This run uses the IHP SG13G2 PDK with a modified .lib file. The gates' delay, capacitance and power values were changed, so the results differ from those of the original IHP SG13G2. The other PDK files (.lef, .gds, wire RC) are unchanged.

### config.mk
export PLATFORM = ihp-sg13g2
export DESIGN_NAME = regfile_mp_scoreboard_flat
export DESIGN_NICKNAME = d
export VERILOG_FILES = /design/src/rtl/regfile_mp_scoreboard_if.sv /design/src/rtl/regfile_mp_scoreboard.sv /design/src/flat_wrapper.sv
export SDC_FILE = /design/constraint.sdc
export NUM_CORES = 2
export LEC_CHECK = 0
export ABC_AREA = 1
export BUFFER_PORTS_ARGS = -buffer_cell sg13g2_buf_2
export CORE_AREA = 20 20 492 448
export CTS_CLUSTER_SIZE = 4
export DETAILED_ROUTE_END_ITERATION = 10
export DIE_AREA = 0 0 512 468
export LIB_FILES = /design/modified/sg13g2_stdcell_typ_1p20V_25C.lib
export PLACE_DENSITY_LB_ADDON = 0.25
export SYNTH_ARGS = -nofsm -noshare
export SYNTH_HDL_FRONTEND = slang
export SYNTH_SLANG_ARGS = --single-unit
### constraint.sdc
create_clock -name clk -period 2.27 [get_ports clk]
set_clock_uncertainty 0.15 [all_clocks]
set_input_delay 0.1135 -clock clk [delete_from_list [all_inputs] [get_ports clk]]
set_output_delay 0.1135 -clock clk [all_outputs]
set_load 0.05 [all_outputs]
### src/rtl/regfile_mp_scoreboard_if.sv
// Bus bundle for the multi-port register file: read ports, write ports,
// scoreboard issue port and the registered busy count.
interface regfile_mp_scoreboard_if #(
  parameter int XLEN  = 32,
  parameter int NREGS = 32,
  parameter int NRD   = 2,
  parameter int NWR   = 1
);
  localparam int KEYW = $clog2(NREGS);

  logic [NRD*KEYW-1:0] rd_key;
  logic [NRD*XLEN-1:0] rd_value;
  logic [NRD-1:0]      rd_busy;

  logic [NWR-1:0]      wr_enable;
  logic [NWR*KEYW-1:0] wr_key;
  logic [NWR*XLEN-1:0] wr_value;

  logic                sb_set_enable;
  logic [KEYW-1:0]     sb_set_key;

  logic [KEYW:0]       busy_count;

  modport master (
    output rd_key, wr_enable, wr_key, wr_value, sb_set_enable, sb_set_key,
    input  rd_value, rd_busy, busy_count
  );

  modport slave (
    input  rd_key, wr_enable, wr_key, wr_value, sb_set_enable, sb_set_key,
    output rd_value, rd_busy, busy_count
  );
endinterface

### src/rtl/regfile_mp_scoreboard.sv
// Multi-port integer register file with write-to-read bypass and a per-register
// busy scoreboard (issue sets, writeback clears). Register 0 reads as zero.
module regfile_mp_scoreboard #(
  parameter int XLEN   = 32,
  parameter int NREGS  = 32,
  parameter int NRD    = 2,
  parameter int NWR    = 1,
  parameter bit BYPASS = 1'b1
) (
  input  logic                    clk,
  input  logic                    reset,
  regfile_mp_scoreboard_if.slave  bus
);
  localparam int KEYW = $clog2(NREGS);

  logic [XLEN-1:0]     reg_q [NREGS];
  logic [NREGS-1:0]    busy;
  logic [KEYW:0]       busy_count;

  logic [NREGS-1:0]    wr_hit;
  logic [XLEN-1:0]     wr_data [NREGS];
  logic [NREGS-1:0]    busy_next;
  logic [KEYW:0]       count_next;

  logic [NRD*XLEN-1:0] rd_value;
  logic [NRD-1:0]      rd_busy;

  // Resolve all write ports per register; the ascending scan lets the
  // highest-index port overwrite lower ones on a key conflict.
  always_comb begin
    wr_hit = '0;
    for (int r = 0; r < NREGS; r++) wr_data[r] = '0;
    for (int w = 0; w < NWR; w++) begin
      for (int r = 1; r < NREGS; r++) begin
        if (bus.wr_enable[w] && bus.wr_key[w*KEYW +: KEYW] == KEYW'(r)) begin
          wr_hit[r]  = 1'b1;
          wr_data[r] = bus.wr_value[w*XLEN +: XLEN];
        end
      end
    end
  end

  // Writeback clears, then issue sets, so a same-cycle set wins.
  always_comb begin
    busy_next = busy & ~wr_hit;
    if (bus.sb_set_enable && bus.sb_set_key != '0) busy_next[bus.sb_set_key] = 1'b1;
    busy_next[0] = 1'b0;
    count_next = '0;
    for (int r = 0; r < NREGS; r++) count_next = count_next + {{KEYW{1'b0}}, busy_next[r]};
  end

  for (genvar r = 0; r < NREGS; r++) begin : g_reg
    if (r == 0) begin : g_zero
      assign reg_q[r] = '0;
    end else begin : g_live
      logic [XLEN-1:0] q;
      // NOTE: the array lives in resettable flops rather than a RAM macro because
      // reset must clear every register, so no read can ever return X afterwards.
      always_ff @(posedge clk) begin
        if (reset)          q <= '0;
        else if (wr_hit[r]) q <= wr_data[r];
      end
      assign reg_q[r] = q;
    end
  end

  always_ff @(posedge clk) begin
    if (reset) begin
      busy       <= '0;
      busy_count <= '0;
    end else begin
      busy       <= busy_next;
      busy_count <= count_next;
    end
  end

  // Reads: key 0 and reset force zero; a bypassed write also masks busy,
  // since the consumer receives the producer's value this cycle.
  always_comb begin
    rd_value = '0;
    rd_busy  = '0;
    for (int p = 0; p < NRD; p++) begin
      if (!reset && bus.rd_key[p*KEYW +: KEYW] != '0) begin
        if (BYPASS && wr_hit[bus.rd_key[p*KEYW +: KEYW]]) begin
          rd_value[p*XLEN +: XLEN] = wr_data[bus.rd_key[p*KEYW +: KEYW]];
        end else begin
          rd_value[p*XLEN +: XLEN] = reg_q[bus.rd_key[p*KEYW +: KEYW]];
          rd_busy[p]               = busy[bus.rd_key[p*KEYW +: KEYW]];
        end
      end
    end
  end

  assign bus.rd_value   = rd_value;
  assign bus.rd_busy    = rd_busy;
  assign bus.busy_count = busy_count;
endmodule

### src/flat_wrapper.sv
// flat-port wrapper written by rule: the top's interface ports become plain ports
module regfile_mp_scoreboard_flat 
#(
  parameter int XLEN   = 32,
  parameter int NREGS  = 32,
  parameter int NRD    = 2,
  parameter int NWR    = 1,
  parameter bit BYPASS = 1'b1
)
  (clk, reset, bus_rd_key, bus_wr_enable, bus_wr_key, bus_wr_value, bus_sb_set_enable, bus_sb_set_key, bus_rd_value, bus_rd_busy, bus_busy_count);
  regfile_mp_scoreboard_if #(.XLEN(XLEN), .NREGS(NREGS), .NRD(NRD), .NWR(NWR)) bus_i ();
  input  logic clk;
  input  logic reset;
  input wire logic [$bits(bus_i.rd_key)-1:0] bus_rd_key;
  input wire logic [$bits(bus_i.wr_enable)-1:0] bus_wr_enable;
  input wire logic [$bits(bus_i.wr_key)-1:0] bus_wr_key;
  input wire logic [$bits(bus_i.wr_value)-1:0] bus_wr_value;
  input wire logic [$bits(bus_i.sb_set_enable)-1:0] bus_sb_set_enable;
  input wire logic [$bits(bus_i.sb_set_key)-1:0] bus_sb_set_key;
  output wire logic [$bits(bus_i.rd_value)-1:0] bus_rd_value;
  output wire logic [$bits(bus_i.rd_busy)-1:0] bus_rd_busy;
  output wire logic [$bits(bus_i.busy_count)-1:0] bus_busy_count;
  assign bus_i.rd_key = bus_rd_key;
  assign bus_i.wr_enable = bus_wr_enable;
  assign bus_i.wr_key = bus_wr_key;
  assign bus_i.wr_value = bus_wr_value;
  assign bus_i.sb_set_enable = bus_sb_set_enable;
  assign bus_i.sb_set_key = bus_sb_set_key;
  assign bus_rd_value = bus_i.rd_value;
  assign bus_rd_busy = bus_i.rd_busy;
  assign bus_busy_count = bus_i.busy_count;
  regfile_mp_scoreboard #(.XLEN(XLEN), .NREGS(NREGS), .NRD(NRD), .NWR(NWR), .BYPASS(BYPASS)) u_core (.clk(clk), .reset(reset), .bus(bus_i));
endmodule
### ihp-sg13g2_excerpts/config.mk
# From ihp-sg13g2/config.mk (excerpt)
# A value set with ?= is a default, which the design's own settings replace.
export DONT_USE_CELLS += \
sg13g2_lgcp_1 \
sg13g2_sighold \
sg13g2_slgcp_1 \
sg13g2_dfrbp_2
export MIN_ROUTING_LAYER    ?= Metal2
export MAX_ROUTING_LAYER    ?= Metal5
### ihp-sg13g2_excerpts/tech.lef
# From ihp-sg13g2/lef/sg13g2_tech.lef (excerpt)
LAYER Metal2
  TYPE ROUTING ;
  DIRECTION VERTICAL ;
  PITCH 0.48 ;
  WIDTH 0.20 ;
END Metal2
LAYER Metal3
  TYPE ROUTING ;
  DIRECTION HORIZONTAL ;
  PITCH 0.42 ;
  WIDTH 0.20 ;
END Metal3
LAYER Metal4
  TYPE ROUTING ;
  DIRECTION VERTICAL ;
  PITCH 0.48 ;
  WIDTH 0.20 ;
END Metal4
LAYER Metal5
  TYPE ROUTING ;
  DIRECTION HORIZONTAL ;
  PITCH 0.42 ;
  WIDTH 0.20 ;
END Metal5
# From ihp-sg13g2/lef/sg13g2_stdcell.lef (excerpt)
SITE CoreSite
  CLASS CORE ;
  SIZE 0.48 BY 3.78 ;
END CoreSite
### ihp-sg13g2_excerpts/setRC.tcl
# From ihp-sg13g2/setRC.tcl (excerpt)
# Resistance in kohm and capacitance in pF, per um of wire. Final timing uses extracted values instead.
set_layer_rc -layer Metal2 -resistance 2.53519E-03 -capacitance 1.69121E-04
set_layer_rc -layer Metal3 -resistance 1.54329E-03 -capacitance 1.82832E-04
set_layer_rc -layer Metal4 -resistance 6.31424E-04 -capacitance 1.66454E-04
set_layer_rc -layer Metal5 -resistance 6.84051E-04 -capacitance 8.57431E-05
set_wire_rc -signal -resistance 2.07259E-03 -capacitance 1.73072E-04
set_wire_rc -clock -resistance 2.48603E-03 -capacitance 1.44812E-04
### ihp-sg13g2_excerpts/modified/cells.lib
/* Modified .lib (not the original IHP SG13G2 values) */
/* An excerpt, not the whole library; the values are the modified ones that the flow read. Cells:
   for some kinds of gate, the type with the most total area after synthesis. It also covers part of
   the worst setup path after synthesis. Some of that path's arcs have their delay table, with only
   the index points near the path's slews and loads. Of an arc's conditions, only those that set its
   delay on the path are kept. The other tables are samples, cut to their first index points.
   Everything else is left out. */
/* /design/modified/sg13g2_stdcell_typ_1p20V_25C.lib (modified) */
library (sg13g2_stdcell_typ_1p20V_25C) {
  delay_model : table_lookup;
  capacitive_load_unit (1,pf);
  leakage_power_unit : "1pW";
  time_unit : "1ns";
  voltage_unit : "1V";
  nom_voltage : 1.2;
  power_lut_template (POWER_7x7ds1) {
    variable_1 : input_transition_time;
    variable_2 : total_output_net_capacitance;
  }
  lu_table_template (TIMING_DELAY_7x7ds1) {
    variable_1 : input_net_transition;
    variable_2 : total_output_net_capacitance;
  }
  power_lut_template (passive_POWER_7x1ds1) {
    variable_1 : input_transition_time;
  }
  cell (sg13g2_a21oi_1) {
    area : 9.072;
    cell_leakage_power : 297.64;
    pin (Y) {
      direction : "output";
      function : "!((A1*A2)+B1)";
      internal_power () {
        related_pin : "B1";
        rise_power (POWER_7x7ds1) {
          index_1 ("0.0186, 0.0966, 0.174");
          index_2 ("0.001, 0.0234");
          values ( \
            "0.00216068, 0.00259179", \
            "0.00210341, 0.00235201", \
            "0.00225179, 0.00227825" \
          );
        }
      }
    }
    pin (A1) {
      direction : "input";
      capacitance : 0.00274267;
    }
    pin (A2) {
      direction : "input";
      capacitance : 0.00277504;
    }
    pin (B1) {
      direction : "input";
      capacitance : 0.00261924;
    }
  }
  cell (sg13g2_a22oi_1) {
    area : 10.8486;
    pin (Y) {
      direction : "output";
      function : "!((A1*A2)+(B1*B2))";
      timing () {
        related_pin : "B2";
        timing_sense : negative_unate;
        timing_type : combinational;
        when : "(A1 * !A2)";
        cell_rise (TIMING_DELAY_7x7ds1) {
          index_1 ("0.0186, 0.0966");
          index_2 ("0.001, 0.0234");
          values ( \
            "0.0307924, 0.114214", \
            "0.0483325, 0.136491" \
          );
        }
      }
    }
    pin (A1) {
      direction : "input";
      capacitance : 0.00282429;
    }
    pin (A2) {
      direction : "input";
      capacitance : 0.00281708;
    }
    pin (B1) {
      direction : "input";
      capacitance : 0.00276446;
    }
    pin (B2) {
      direction : "input";
      capacitance : 0.002744;
    }
  }
  cell (sg13g2_and3_1) {
    area : 12.7008;
    cell_leakage_power : 285.991;
    pin (X) {
      direction : "output";
      function : "(A*B*C)";
      timing () {
        related_pin : "A";
        timing_sense : positive_unate;
        timing_type : combinational;
        cell_rise (TIMING_DELAY_7x7ds1) {
          index_1 ("0.0186, 0.0966, 0.174");
          index_2 ("0.001, 0.0234");
          values ( \
            "0.0737183, 0.135717", \
            "0.099794, 0.162211", \
            "0.118776, 0.182452" \
          );
        }
      }
    }
    pin (A) {
      direction : "input";
      capacitance : 0.00218072;
    }
    pin (B) {
      direction : "input";
      capacitance : 0.00216239;
    }
    pin (C) {
      direction : "input";
      capacitance : 0.00216933;
    }
  }
  cell (sg13g2_buf_1) {
    area : 7.2576;
    cell_leakage_power : 300.062;
    pin (X) {
      direction : "output";
      function : "A";
    }
    pin (A) {
      direction : "input";
      capacitance : 0.002535;
    }
  }
  cell (sg13g2_buf_4) {
    area : 14.5152;
    pin (X) {
      direction : "output";
      function : "A";
      timing () {
        related_pin : "A";
        timing_sense : positive_unate;
        timing_type : combinational;
        cell_fall (TIMING_DELAY_7x7ds1) {
          index_1 ("0.0186, 0.0966");
          index_2 ("0.001, 0.0936");
          values ( \
            "0.0437112, 0.0886522", \
            "0.0698916, 0.115539" \
          );
        }
      }
    }
    pin (A) {
      direction : "input";
      capacitance : 0.00414641;
    }
  }
  cell (sg13g2_dfrbpq_1) {
    area : 48.9888;
    cell_leakage_power : 1225.24;
    pin (Q) {
      direction : "output";
      function : "IQ";
      timing () {
        related_pin : "CLK";
        timing_sense : non_unate;
        timing_type : rising_edge;
        cell_rise (TIMING_DELAY_7x7ds1) {
          index_1 ("0.0186, 0.0966, 0.174");
          index_2 ("0.001, 0.0234, 0.039");
          values ( \
            "0.101603, 0.144011, 0.172167", \
            "0.126024, 0.168806, 0.197037", \
            "0.142709, 0.185413, 0.213636" \
          );
        }
      }
    }
    pin (CLK) {
      direction : "input";
      capacitance : 0.00312974;
      internal_power () {
        rise_power (passive_POWER_7x1ds1) {
          index_1 ("0.0186, 0.0966");
          values ( \
            "0.00894791, 0.00863501" \
          );
        }
      }
    }
    pin (D) {
      direction : "input";
      capacitance : 0.00160417;
    }
    pin (RESET_B) {
      direction : "input";
      capacitance : 0.00574793;
    }
    ff (IQ,IQN) {
      clear : "RESET_B'";
      clocked_on : "CLK";
      next_state : "D";
    }
  }
  cell (sg13g2_inv_1) {
    area : 5.4432;
    cell_leakage_power : 136.087;
    pin (Y) {
      direction : "output";
      function : "!(A)";
      timing () {
        related_pin : "A";
        timing_sense : negative_unate;
        timing_type : combinational;
        cell_fall (TIMING_DELAY_7x7ds1) {
          index_1 ("0.0186, 0.0966, 0.174");
          index_2 ("0.001, 0.0234, 0.039");
          values ( \
            "0.013521, 0.0490608, 0.0724934", \
            "0.0269853, 0.080138, 0.105728", \
            "0.0342766, 0.103289, 0.133397" \
          );
        }
      }
    }
    pin (A) {
      direction : "input";
      capacitance : 0.00223661;
    }
  }
  cell (sg13g2_mux2_1) {
    area : 18.144;
    cell_leakage_power : 371.972;
    pin (X) {
      direction : "output";
      function : "(!S*A0)+(S*A1)";
      timing () {
        related_pin : "A0";
        timing_sense : positive_unate;
        timing_type : combinational;
        cell_rise (TIMING_DELAY_7x7ds1) {
          index_1 ("0.0186, 0.0966, 0.174");
          index_2 ("0.001, 0.0234, 0.039");
          values ( \
            "0.0754296, 0.142855, 0.185236", \
            "0.109336, 0.177079, 0.219553", \
            "0.13241, 0.201005, 0.243615" \
          );
        }
      }
    }
    pin (A0) {
      direction : "input";
      capacitance : 0.00280836;
    }
    pin (A1) {
      direction : "input";
      capacitance : 0.00291346;
    }
    pin (S) {
      direction : "input";
      capacitance : 0.00510081;
    }
  }
  cell (sg13g2_nand2_1) {
    area : 7.2576;
    cell_leakage_power : 113.744;
    pin (Y) {
      direction : "output";
      function : "!(A*B)";
      timing () {
        related_pin : "A";
        timing_sense : negative_unate;
        timing_type : combinational;
        cell_fall (TIMING_DELAY_7x7ds1) {
          index_1 ("0.0186, 0.0966");
          index_2 ("0.001, 0.0234");
          values ( \
            "0.0271344, 0.111728", \
            "0.0476381, 0.149039" \
          );
        }
      }
    }
    pin (A) {
      direction : "input";
      capacitance : 0.00216445;
    }
    pin (B) {
      direction : "input";
      capacitance : 0.00223359;
    }
  }
  cell (sg13g2_nor2_1) {
    area : 7.2576;
    cell_leakage_power : 215.601;
    pin (Y) {
      direction : "output";
      function : "!(A+B)";
      timing () {
        related_pin : "B";
        timing_sense : negative_unate;
        timing_type : combinational;
        cell_fall (TIMING_DELAY_7x7ds1) {
          index_1 ("0.0186, 0.0966");
          index_2 ("0.001, 0.0234");
          values ( \
            "0.0173316, 0.0582551", \
            "0.0341252, 0.094627" \
          );
        }
      }
    }
    pin (A) {
      direction : "input";
      capacitance : 0.00252376;
    }
    pin (B) {
      direction : "input";
      capacitance : 0.00242282;
    }
  }
  cell (sg13g2_o21ai_1) {
    area : 9.072;
    cell_leakage_power : 272.276;
    pin (Y) {
      direction : "output";
      function : "!((A1+A2)*B1)";
      timing () {
        related_pin : "A2";
        timing_sense : negative_unate;
        timing_type : combinational;
        cell_fall (TIMING_DELAY_7x7ds1) {
          index_1 ("0.0186, 0.0966");
          index_2 ("0.001, 0.0234");
          values ( \
            "0.0255596, 0.0868874", \
            "0.0406676, 0.109682" \
          );
        }
      }
      internal_power () {
        related_pin : "B1";
        rise_power (POWER_7x7ds1) {
          index_1 ("0.0186, 0.0966, 0.174");
          index_2 ("0.001, 0.0234");
          values ( \
            "0.00203685, 0.00265452", \
            "0.00185239, 0.00237064", \
            "0.00203072, 0.00219666" \
          );
        }
      }
    }
    pin (A1) {
      direction : "input";
      capacitance : 0.00296696;
    }
    pin (A2) {
      direction : "input";
      capacitance : 0.00293973;
    }
    pin (B1) {
      direction : "input";
      capacitance : 0.00282447;
    }
  }
  cell (sg13g2_or2_1) {
    area : 9.072;
    cell_leakage_power : 181.534;
    pin (X) {
      direction : "output";
      function : "(A+B)";
      timing () {
        related_pin : "A";
        timing_sense : positive_unate;
        timing_type : combinational;
        cell_rise (TIMING_DELAY_7x7ds1) {
          index_1 ("0.0186, 0.0966, 0.174");
          index_2 ("0.001, 0.0234");
          values ( \
            "0.0377657, 0.0819685", \
            "0.0626654, 0.107219", \
            "0.078723, 0.123859" \
          );
        }
      }
    }
    pin (A) {
      direction : "input";
      capacitance : 0.00234531;
    }
    pin (B) {
      direction : "input";
      capacitance : 0.00218226;
    }
  }
  cell (sg13g2_tiehi) {
    area : 7.2576;
    cell_leakage_power : 124.842;
    pin (L_HI) {
      direction : "output";
      function : "1";
    }
  }
  cell (sg13g2_xnor2_1) {
    area : 14.5152;
    cell_leakage_power : 264.883;
    pin (Y) {
      direction : "output";
      function : "!(A^B)";
      timing () {
        related_pin : "A";
        timing_sense : non_unate;
        timing_type : combinational;
        cell_rise (TIMING_DELAY_7x7ds1) {
          index_1 ("0.0186, 0.0966, 0.174");
          index_2 ("0.001, 0.0234");
          values ( \
            "0.0380773, 0.13049", \
            "0.0573565, 0.153008", \
            "0.069333, 0.172457" \
          );
        }
      }
    }
    pin (A) {
      direction : "input";
      capacitance : 0.00612775;
    }
    pin (B) {
      direction : "input";
      capacitance : 0.00554626;
    }
  }
}
The following results are with the modified .lib, not the original.
# Word-level counts from Yosys, hierarchy flattened
# Cells that the tools add are included.
[op_classes] order_cmp=6 n_addsub=30 n_reduce_logical=39 muxes=93 bitwise=5 n_eq_ne=31
[ops] operator="$mux W32" n=44
[ops] operator="$bmux W32 S5" n=4
[ops] operator="$add A6 B1 Y6" n=29
[ops] operator="$eq A5 B5 Y1 const B" n=16
[ops] operator="$eq A5 B4 Y1 const B" n=8
[ops] operator="$mux W1" n=40
[ops] operator="$logic_and A1 B1 Y1" n=35
[ops] operator="$and A32 B32 Y32" n=1
[ops] operator="$not A32 Y32" n=1
[ops] operator="$or A32 B32 Y32" n=1
[ops] operator="$bmux W1 S5" n=4
[ops] operator="$eq A5 B3 Y1 const B" n=4
[ops] operator="$lt A5 B6 Y1 const B" n=3
[ops] operator="$reduce_bool A5 Y1" n=3
[ops] operator="$ge A6 B6 Y1 const B" n=2
[ops] operator="$not A5 Y6" n=2
[ops] operator="$eq A5 B2 Y1 const B" n=2
[ops] operator="$demux W1 S5" n=1
[ops] operator="$eq A5 B1 Y1 const B" n=1
[ops] operator="$ge A5 B1 Y1 const B" n=1
[ops] operator="$add A1 B1 Y2" n=1
[ops] operator="$logic_not A1 Y1" n=1
[word_totals] reg_bits=1030 in_bits=56 output_inout_bits=72

# Depth between registers and ports, before layout
[logic_depth] word_depth=37 depth_mapped=37

# Worst setup path after synthesis
# No wires, ideal clock.
[synth_timing] path_type="input-to-reg" startpoint="input port bus_wr_key[1]" endpoint="register u_core.busy_count[3], in the netlist u_core.bus.busy_count[3]" setup_ns=0.077 slack_ns=0.409 n_path_buf=5 path_stages=30 arrival_time_ns=1.633 path_cell_list="buf_4 nor2_2 inv_4 nor2_1 inv_1 nor2_2 buf_8 inv_4 a22oi_1 buf_2 inv_1 o21ai_1 buf_2 a21oi_2 o21ai_1 buf_2 xnor2_1 xor2_1 nand2_1 a21oi_2 xnor2_1 xnor2_1 nand2_2 nand2_1 nor2_1 nor2_2 xnor2_1 nor2b_2 o21ai_1 a21oi_1"
[synth_via] elab_chain_len=37
[synth_lines] element="start: declaration" line_no="flat_wrapper.sv:16" source="input wire logic [$bits(bus_i.wr_key)-1:0] bus_wr_key;"
[synth_lines] element="$eq A5 B1 Y1 / $eq A5 B2 Y1 (equally long branches)" line_no="regfile_mp_scoreboard.sv:35" source="if (bus.wr_enable[w] && bus.wr_key[w*KEYW +: KEYW] == KEYW'(r)) begin"
[synth_lines] element="$logic_and A1 B1 Y1" line_no="regfile_mp_scoreboard.sv:35"
[synth_lines] element="$mux W1" line_no="regfile_mp_scoreboard.sv:35"
[synth_lines] element="$not A32 Y32 *" line_no="regfile_mp_scoreboard.sv:45" source="busy_next = busy & ~wr_hit;"
[synth_lines] element="$and A32 B32 Y32 *" line_no="regfile_mp_scoreboard.sv:45"
[synth_lines] element="$or A32 B32 Y32 (no source line)"
[synth_lines] element="$mux W32 *" line_no="regfile_mp_scoreboard.sv:46" source="if (bus.sb_set_enable && bus.sb_set_key != '0) busy_next[bus.sb_set_key] = 1'b1;"
[synth_lines] element="$add A1 B1 Y2" line_no="regfile_mp_scoreboard.sv:49" source="for (int r = 0; r < NREGS; r++) count_next = count_next + {{KEYW{1'b0}}, busy_next[r]};"
[synth_lines] element="$add A6 B1 Y6 (28 in a row)" line_no="regfile_mp_scoreboard.sv:49"
[synth_lines] element="$add A6 B1 Y6 *" line_no="regfile_mp_scoreboard.sv:49"
[synth_lines] element="end signal: assignment" line_no="regfile_mp_scoreboard.sv:73" source="busy_count <= count_next;"
[synth_lines] element="end: declaration" line_no="regfile_mp_scoreboard.sv:18" source="logic [KEYW:0] busy_count;"
# Mark *: on every way between the ends. The rest lies on a longest branch, timed or not.
# A chain may end at the register's enable or synchronous reset.

# Worst setup path in the final report
[layout_timing] startpoint="input port bus_wr_enable" endpoint="register u_core.busy_count[3], in the netlist u_core.bus.busy_count[3]"
[layout_via] elab_chain_len=36
[layout_lines] element="start: declaration" line_no="flat_wrapper.sv:15" source="input wire logic [$bits(bus_i.wr_enable)-1:0] bus_wr_enable;"
[layout_lines] element="$logic_and A1 B1 Y1" line_no="regfile_mp_scoreboard.sv:35"
[layout_lines] element="$mux W1" line_no="regfile_mp_scoreboard.sv:35"
[layout_lines] element="$not A32 Y32 *" line_no="regfile_mp_scoreboard.sv:45"
[layout_lines] element="$and A32 B32 Y32 *" line_no="regfile_mp_scoreboard.sv:45"
[layout_lines] element="$or A32 B32 Y32 (no source line)"
[layout_lines] element="$mux W32 *" line_no="regfile_mp_scoreboard.sv:46"
[layout_lines] element="$add A1 B1 Y2" line_no="regfile_mp_scoreboard.sv:49"
[layout_lines] element="$add A6 B1 Y6 (28 in a row)" line_no="regfile_mp_scoreboard.sv:49"
[layout_lines] element="$add A6 B1 Y6 *" line_no="regfile_mp_scoreboard.sv:49"
# Marks and branches as above.

# The excerpt's cells in the synthesized netlist
[synth_cell_usage] lib_cell="dfrbpq_1" n=1028 total_area_um2=50360.5
[synth_cell_usage] lib_cell="a21oi_1" n=1886 total_area_um2=17109.8
[synth_cell_usage] lib_cell="o21ai_1" n=1719 total_area_um2=15594.8
[synth_cell_usage] lib_cell="buf_1" n=903 total_area_um2=6553.6
[synth_cell_usage] lib_cell="a22oi_1" n=362 total_area_um2=3927.2
[synth_cell_usage] lib_cell="inv_1" n=623 total_area_um2=3391.1
[synth_cell_usage] lib_cell="nand2_1" n=410 total_area_um2=2975.6
[synth_cell_usage] lib_cell="nor2_1" n=298 total_area_um2=2162.8
[synth_cell_usage] lib_cell="xnor2_1" n=24 total_area_um2=348.4
[synth_cell_usage] lib_cell="and3_1" n=11 total_area_um2=139.7
[synth_cell_usage] lib_cell="mux2_1" n=5 total_area_um2=90.7
[synth_cell_usage] lib_cell="buf_4" n=4 total_area_um2=58.1
[synth_cell_usage] lib_cell="or2_1" n=4 total_area_um2=36.3
[synth_cell_usage] lib_cell="tiehi" n=1 total_area_um2=7.3
[synth_cell_usage] lib_cell="other types (23)" n=654 total_area_um2=7007.2
[synth_cell_usage] lib_cell="total" n=7932 total_area_um2=109763.0

# Worst setup path after synthesis, arc by arc
# No wires, ideal clock.
[synth_launch] path_type="input-to-reg" port_arrival_ns=0.1135
[synth_arcs] lib_cell="buf_4" pins="A -> X" edges="fall -> fall" in_slew_ns=0.0000 load_cap_pF=0.0191 arc_delay_ns=0.0462 t_out_ns=0.1597
[synth_arcs] lib_cell="nor2_2" pins="A -> Y" edges="fall -> rise" in_slew_ns=0.0203 load_cap_pF=0.0112 arc_delay_ns=0.0557 t_out_ns=0.2154
[synth_arcs] lib_cell="inv_4" pins="A -> Y" edges="rise -> fall" in_slew_ns=0.0517 load_cap_pF=0.0174 arc_delay_ns=0.0238 t_out_ns=0.2393
[synth_arcs] lib_cell="nor2_1" pins="A -> Y" edges="fall -> rise" in_slew_ns=0.0170 load_cap_pF=0.0023 arc_delay_ns=0.0386 t_out_ns=0.2779
[synth_arcs] lib_cell="inv_1" pins="A -> Y" edges="rise -> fall" in_slew_ns=0.0295 load_cap_pF=0.0091 arc_delay_ns=0.0291 t_out_ns=0.3070
[synth_arcs] lib_cell="nor2_2" pins="B -> Y" edges="fall -> rise" in_slew_ns=0.0242 load_cap_pF=0.0098 arc_delay_ns=0.0471 t_out_ns=0.3541
[synth_arcs] lib_cell="buf_8" pins="A -> X" edges="rise -> rise" in_slew_ns=0.0466 load_cap_pF=0.0315 arc_delay_ns=0.0570 t_out_ns=0.4111
[synth_arcs] lib_cell="inv_4" pins="A -> Y" edges="rise -> fall" in_slew_ns=0.0212 load_cap_pF=0.0070 arc_delay_ns=0.0139 t_out_ns=0.4250
[synth_arcs] lib_cell="a22oi_1" pins="B2 -> Y" edges="fall -> rise" in_slew_ns=0.0084 load_cap_pF=0.0030 arc_delay_ns=0.0358 t_out_ns=0.4608
[synth_arcs] lib_cell="buf_2" pins="A -> X" edges="rise -> rise" in_slew_ns=0.0416 load_cap_pF=0.0106 arc_delay_ns=0.0573 t_out_ns=0.5181
[synth_arcs] lib_cell="inv_1" pins="A -> Y" edges="rise -> fall" in_slew_ns=0.0241 load_cap_pF=0.0055 arc_delay_ns=0.0218 t_out_ns=0.5399
[synth_arcs] lib_cell="o21ai_1" pins="B1 -> Y" edges="fall -> rise" in_slew_ns=0.0166 load_cap_pF=0.0030 arc_delay_ns=0.0211 t_out_ns=0.5610
[synth_arcs] lib_cell="(+6 left out)"
[synth_arcs] lib_cell="nand2_1" pins="A -> Y" edges="rise -> fall" in_slew_ns=0.0765 load_cap_pF=0.0053 arc_delay_ns=0.0612 t_out_ns=1.0144
[synth_arcs] lib_cell="a21oi_2" pins="A1 -> Y" edges="fall -> rise" in_slew_ns=0.0473 load_cap_pF=0.0086 arc_delay_ns=0.0472 t_out_ns=1.0616
[synth_arcs] lib_cell="xnor2_1" pins="A -> Y" edges="rise -> rise" in_slew_ns=0.0418 load_cap_pF=0.0139 arc_delay_ns=0.0974 t_out_ns=1.1590
[synth_arcs] lib_cell="xnor2_1" pins="B -> Y" edges="rise -> rise" in_slew_ns=0.1028 load_cap_pF=0.0071 arc_delay_ns=0.0844 t_out_ns=1.2434
[synth_arcs] lib_cell="nand2_2" pins="A -> Y" edges="rise -> fall" in_slew_ns=0.0696 load_cap_pF=0.0049 arc_delay_ns=0.0460 t_out_ns=1.2894
[synth_arcs] lib_cell="nand2_1" pins="B -> Y" edges="fall -> rise" in_slew_ns=0.0330 load_cap_pF=0.0025 arc_delay_ns=0.0321 t_out_ns=1.3215
[synth_arcs] lib_cell="nor2_1" pins="B -> Y" edges="rise -> fall" in_slew_ns=0.0238 load_cap_pF=0.0045 arc_delay_ns=0.0251 t_out_ns=1.3466
[synth_arcs] lib_cell="nor2_2" pins="B -> Y" edges="fall -> rise" in_slew_ns=0.0239 load_cap_pF=0.0078 arc_delay_ns=0.0424 t_out_ns=1.3889
[synth_arcs] lib_cell="xnor2_1" pins="B -> Y" edges="rise -> rise" in_slew_ns=0.0409 load_cap_pF=0.0099 arc_delay_ns=0.0761 t_out_ns=1.4650
[synth_arcs] lib_cell="nor2b_2" pins="B_N -> Y" edges="rise -> rise" in_slew_ns=0.0791 load_cap_pF=0.0056 arc_delay_ns=0.0961 t_out_ns=1.5611
[synth_arcs] lib_cell="o21ai_1" pins="A2 -> Y" edges="rise -> fall" in_slew_ns=0.0348 load_cap_pF=0.0027 arc_delay_ns=0.0336 t_out_ns=1.5947
[synth_arcs] lib_cell="a21oi_1" pins="A2 -> Y" edges="fall -> rise" in_slew_ns=0.0269 load_cap_pF=0.0016 arc_delay_ns=0.0387 t_out_ns=1.6334
[synth_path_end] arrival_time_ns=1.6334 t_required_ns=2.0427 slack_ns=0.4093

The following results are with the modified .lib, not the original.
==> flow_metrics.py <==
metrics = {
    "status": {
        "outcome": "complete, but fails checks",
        "violations": "max-fanout violations, negative setup slack",
    },
    "die": {
        "die_w_um": 512,
        "ioPinCount": 128,
        "rows": 112,
        "initial_utilization_pct": 55.0,
        "core_area_mm2": 0.200,
        "die-area_mm2": 0.240,
        "die_y_um": 468,
        "taps": 0,
    },
    "placed_design": {
        "place_hpwl_um": 284000,
        "portBuffers": 126,
        "dp_cells": 9408,
        "post_dp_cell_area_mm2": 0.121,
        "post-place-ws_ns": 0.0949,
        "gp_congestion": 0.606,
    },
    "route": {
        "ant_nets": 0,
        "wl_per_cell_um": 38.2,
        "metal2Wirelength_um": 147000,
        "vias": 71617,
        "metal3_length_um": 166000,
        "metal4_length_um": 57800,
        "drt-pass1-iter-count": 6,
        "drtIter0Drc": 8362,
        "viasPerCell": 7.26,
        "drc": 0,
        "drt-total-wl_um": 376000,
    },
    "worst_setup_path": {
        "crit_path_end": "u_core.bus.busy_count[3]",
        "reg2reg_to": "u_core.bus.busy_count[3]",
        "cp.required_ns": 2.34,
        "crit_start": "bus_wr_enable",
        "cp_max_fo": 4,
        "arrival_ns": 2.34,
        "cp_slowest_cell": "dlygate4sd3_1",
        "critPathMostFrequentCell": "inv_1",
        "crit_type": "in -> reg",
        "crit_path_end_kind": "register",
        "reg2reg_from": "u_core.busy[2]",
        "start_kind": "input pin",
        "slowest_delay_ns": 0.30,
        "rrSetupSlack_ns": 0.17,
        "r2r_cells": 25,
    },
    "clocking": {
        "clk_pin_slew_ns": 0.01,
        "cts_tree": "done",
        "cts_sinks": 1028,
        "cts_buffer_depth": 4,
        "root_buffer": "buf_16",
        "clk_latency_ns": 0.29,
        "numCtsBuffers": 338,
        "htreeDepth": 6,
    },
    "final_layout": {
        "antenna_cells": 0,
        "syn_to_final_growth_pct": 25.8,
        "fin_util_pct": 69.1,
        "nets": 9919,
        "layout-drive-gt1-share_pct": 6.46,
        "fin_area_mm2": 0.138,
        "final_cell_count_no_fill": 9864,
        "num-fill-cells": 9521,
    },
    "power": {
        "power_leakage_nw": 10900,
        "power.density_mw_per_mm2": 438,
        "vdd_drop_max_uv": 17000,
    },
    "yosys": {
        "netlist_area_mm2": 0.110,
        "ys_types": 37,
        "synth_seq_area_share_pct": 45.9,
        "syn_area_per_cell_um2": 13.8,
        "synthesis.instances": 7932,
        "yosysWarningCount": 1,
        "ys_ff_latch": 1028,
    },
    "global_route": {
        "antenna_found_initial": 3,
        "grt_pass1_wl_um": 532000,
        "grt_max_degree": 17,
        "grt_usage_pct": 19.4,
        "overflow": 0,
        "grt_pass1_vias": 64732,
    },
    "timing": {
        "maxSlewHeadroom_pct": 76.5,
        "hold_slack_ns": 0.0330,
        "slew_violations": 0,
        "fin_ws_ns": -0.00321,
        "tightest_slew_ns": 0.589,
        "drv_fanout": 1,
        "finalCritPeriodShare_pct": 100,
        "fmaxAchievable_mhz": 440,
        "finalSetupViolations": 1,
        "min_period_ns": 2.27,
        "finalHoldViolations": 0,
    },
    "worst_hold_path": {
        "hp-class": "reg -> reg",
    },
    "flow_run": {
        "cap_violations": 0,
    },
}
==> registers in the layout, indices dropped and copies added (netlist names) <==
name,cells
u_core.busy,31
u_core.g.g_live.q,992
u_core.bus.busy_count,5
==> worst max-delay path: cells and delay by family <==
family	cells	cell delay [ns]
AO/OA/AOI/OAI	8	0.52
XOR/XNOR	4	0.45
buffers and inverters	7	0.58
AND/OR/NAND/NOR	10	0.70
==> how the worst min path moves through the flow <==
stage / startpoint / endpoint / slack (ns) / depth (start not counted)
6_report: u_core.g_reg[16].g_live.q[24] / u_core.g_reg[16].g_live.q[24] / 0.03 / 2
3_5_place_dp: u_core.g_reg[16].g_live.q[24] / u_core.g_reg[16].g_live.q[24] / 0.03 / 2
3_3_place_gp: u_core.g_reg[16].g_live.q[24] / u_core.g_reg[16].g_live.q[24] / 0.03 / 2
4_1_cts: bus_wr_key[2] / u_core.g_reg[27].g_live.q[31] / 0.0004 / 7
2_1_floorplan: u_core.g_reg[16].g_live.q[13] / u_core.g_reg[16].g_live.q[13] / 0.02 / 2
5_1_grt: reset / u_core.g_reg[29].g_live.q[9] / 0.02 / 3
==> cells in the mapped netlist, drive strengths merged <==
cell type | n | area [µm²]
nand2 | 421 | 3100
o21ai | 1719 | 15600
nand3b | 4 | 50.8
a21o | 62 | 787
and2 | 4 | 36.3
nor2 | 322 | 2420
a221oi | 98 | 1420
tielo | 1 | 7.26
nor2b | 67 | 611
a21oi | 1897 | 17300
buf | 923 | 6790
nand3 | 178 | 1610
nand4 | 2 | 21.8
nor4 | 51 | 555
tiehi | 1 | 7.26
or2 | 4 | 36.3
or3 | 1 | 12.7
mux2 | 5 | 90.7
nand2b | 19 | 172
dfrbpq | 1028 | 50400
nor3 | 87 | 797
xor2 | 8 | 116
or4 | 1 | 14.5
a22oi | 362 | 3930
inv | 632 | 3460
and3 | 11 | 140
xnor2 | 24 | 348
==> what timing repair did <==
item	4_1_cts	5_1_grt
endpoints found under the setup margin	0	55
resized for setup	0	61
endpoints found under the hold margin	660	1
hold buffers	81	1
setup buffers	0	40
==> metal layers <==
layer	up-vias	track usage [%]	part of all wire (%)
Metal3	6553	31.4	44
Metal1	31497	-	-
Metal5	-	0.430	1.4
Metal4	496	4.50	15
Metal2	33071	42.6	39
==> power by group <==
part	switching, mW	internal (mW)	total (mW)
logic	2.88	1.04	3.92
clock network	8.78	27.5	36.3
registers	0.100	20.2	20.3
==> layout by cell type (no fill, tap or decap), drive strengths merged <==
master and count:
or4 1, or3 1, tielo 1, nand3b 4
buf 1753, nor2 322, a221oi 98, a21oi 1897
nor3 87, nand2b 19, and2 4, inv 632
dfrbpq 1028, nand2 421, or2 4, nor2b 67
dlygate4sd2 4, dlygate4sd3 71, a22oi 362, mux2 5
o21ai 1719, tiehi 1028, a21o 62, nand3 178
xnor2 24, xor2 8, nor4 51, and3 11
nand4 2
==> area by class of cell <==
| cell class | instances | area [µm²] | area share (%) |
|---|---|---|---|
| Tie cell | 1029 | 7470 | 5.41 |
| Timing Repair Buffer | 1487 | 11900 | 8.65 |
| Inverter | 632 | 3470 | 2.51 |
| Sequential cell | 1028 | 50400 | 36.5 |
| Clock buffer | 341 | 15500 | 11.2 |
| Multi-Input combinational cell | 5347 | 49300 | 35.7 |
==> through the flow <==
stage | power (mW) | setup TNS, ns
after floorplan | 22.4 | 0
after CTS | 60.0 | 0
final | 60.5 | -0.00321
after global routing | 61.4 | -0.118
after detailed placement | 23.9 | 0
after global placement | 23.9 | 0
==> kinds of logic (layout without fill, tap and decap cells) <==
family / count (synthesis) / in the layout / synth area share [%]
AOI/OAI and AO/OA: 4138 / 4138 / 35.5
xor gates and xnor gates: 32 / 32 / 0.423
buffers and inverters: 1555 / 2460 / 9.34
DFF: 1028 / 1028 / 45.9
muxes: 5 / 5 / 0.0827
other: 2 / 1029 / 0.0132
and+or+nand+nor: 1172 / 1172 / 8.73
Power figures use the tool's default switching activity.
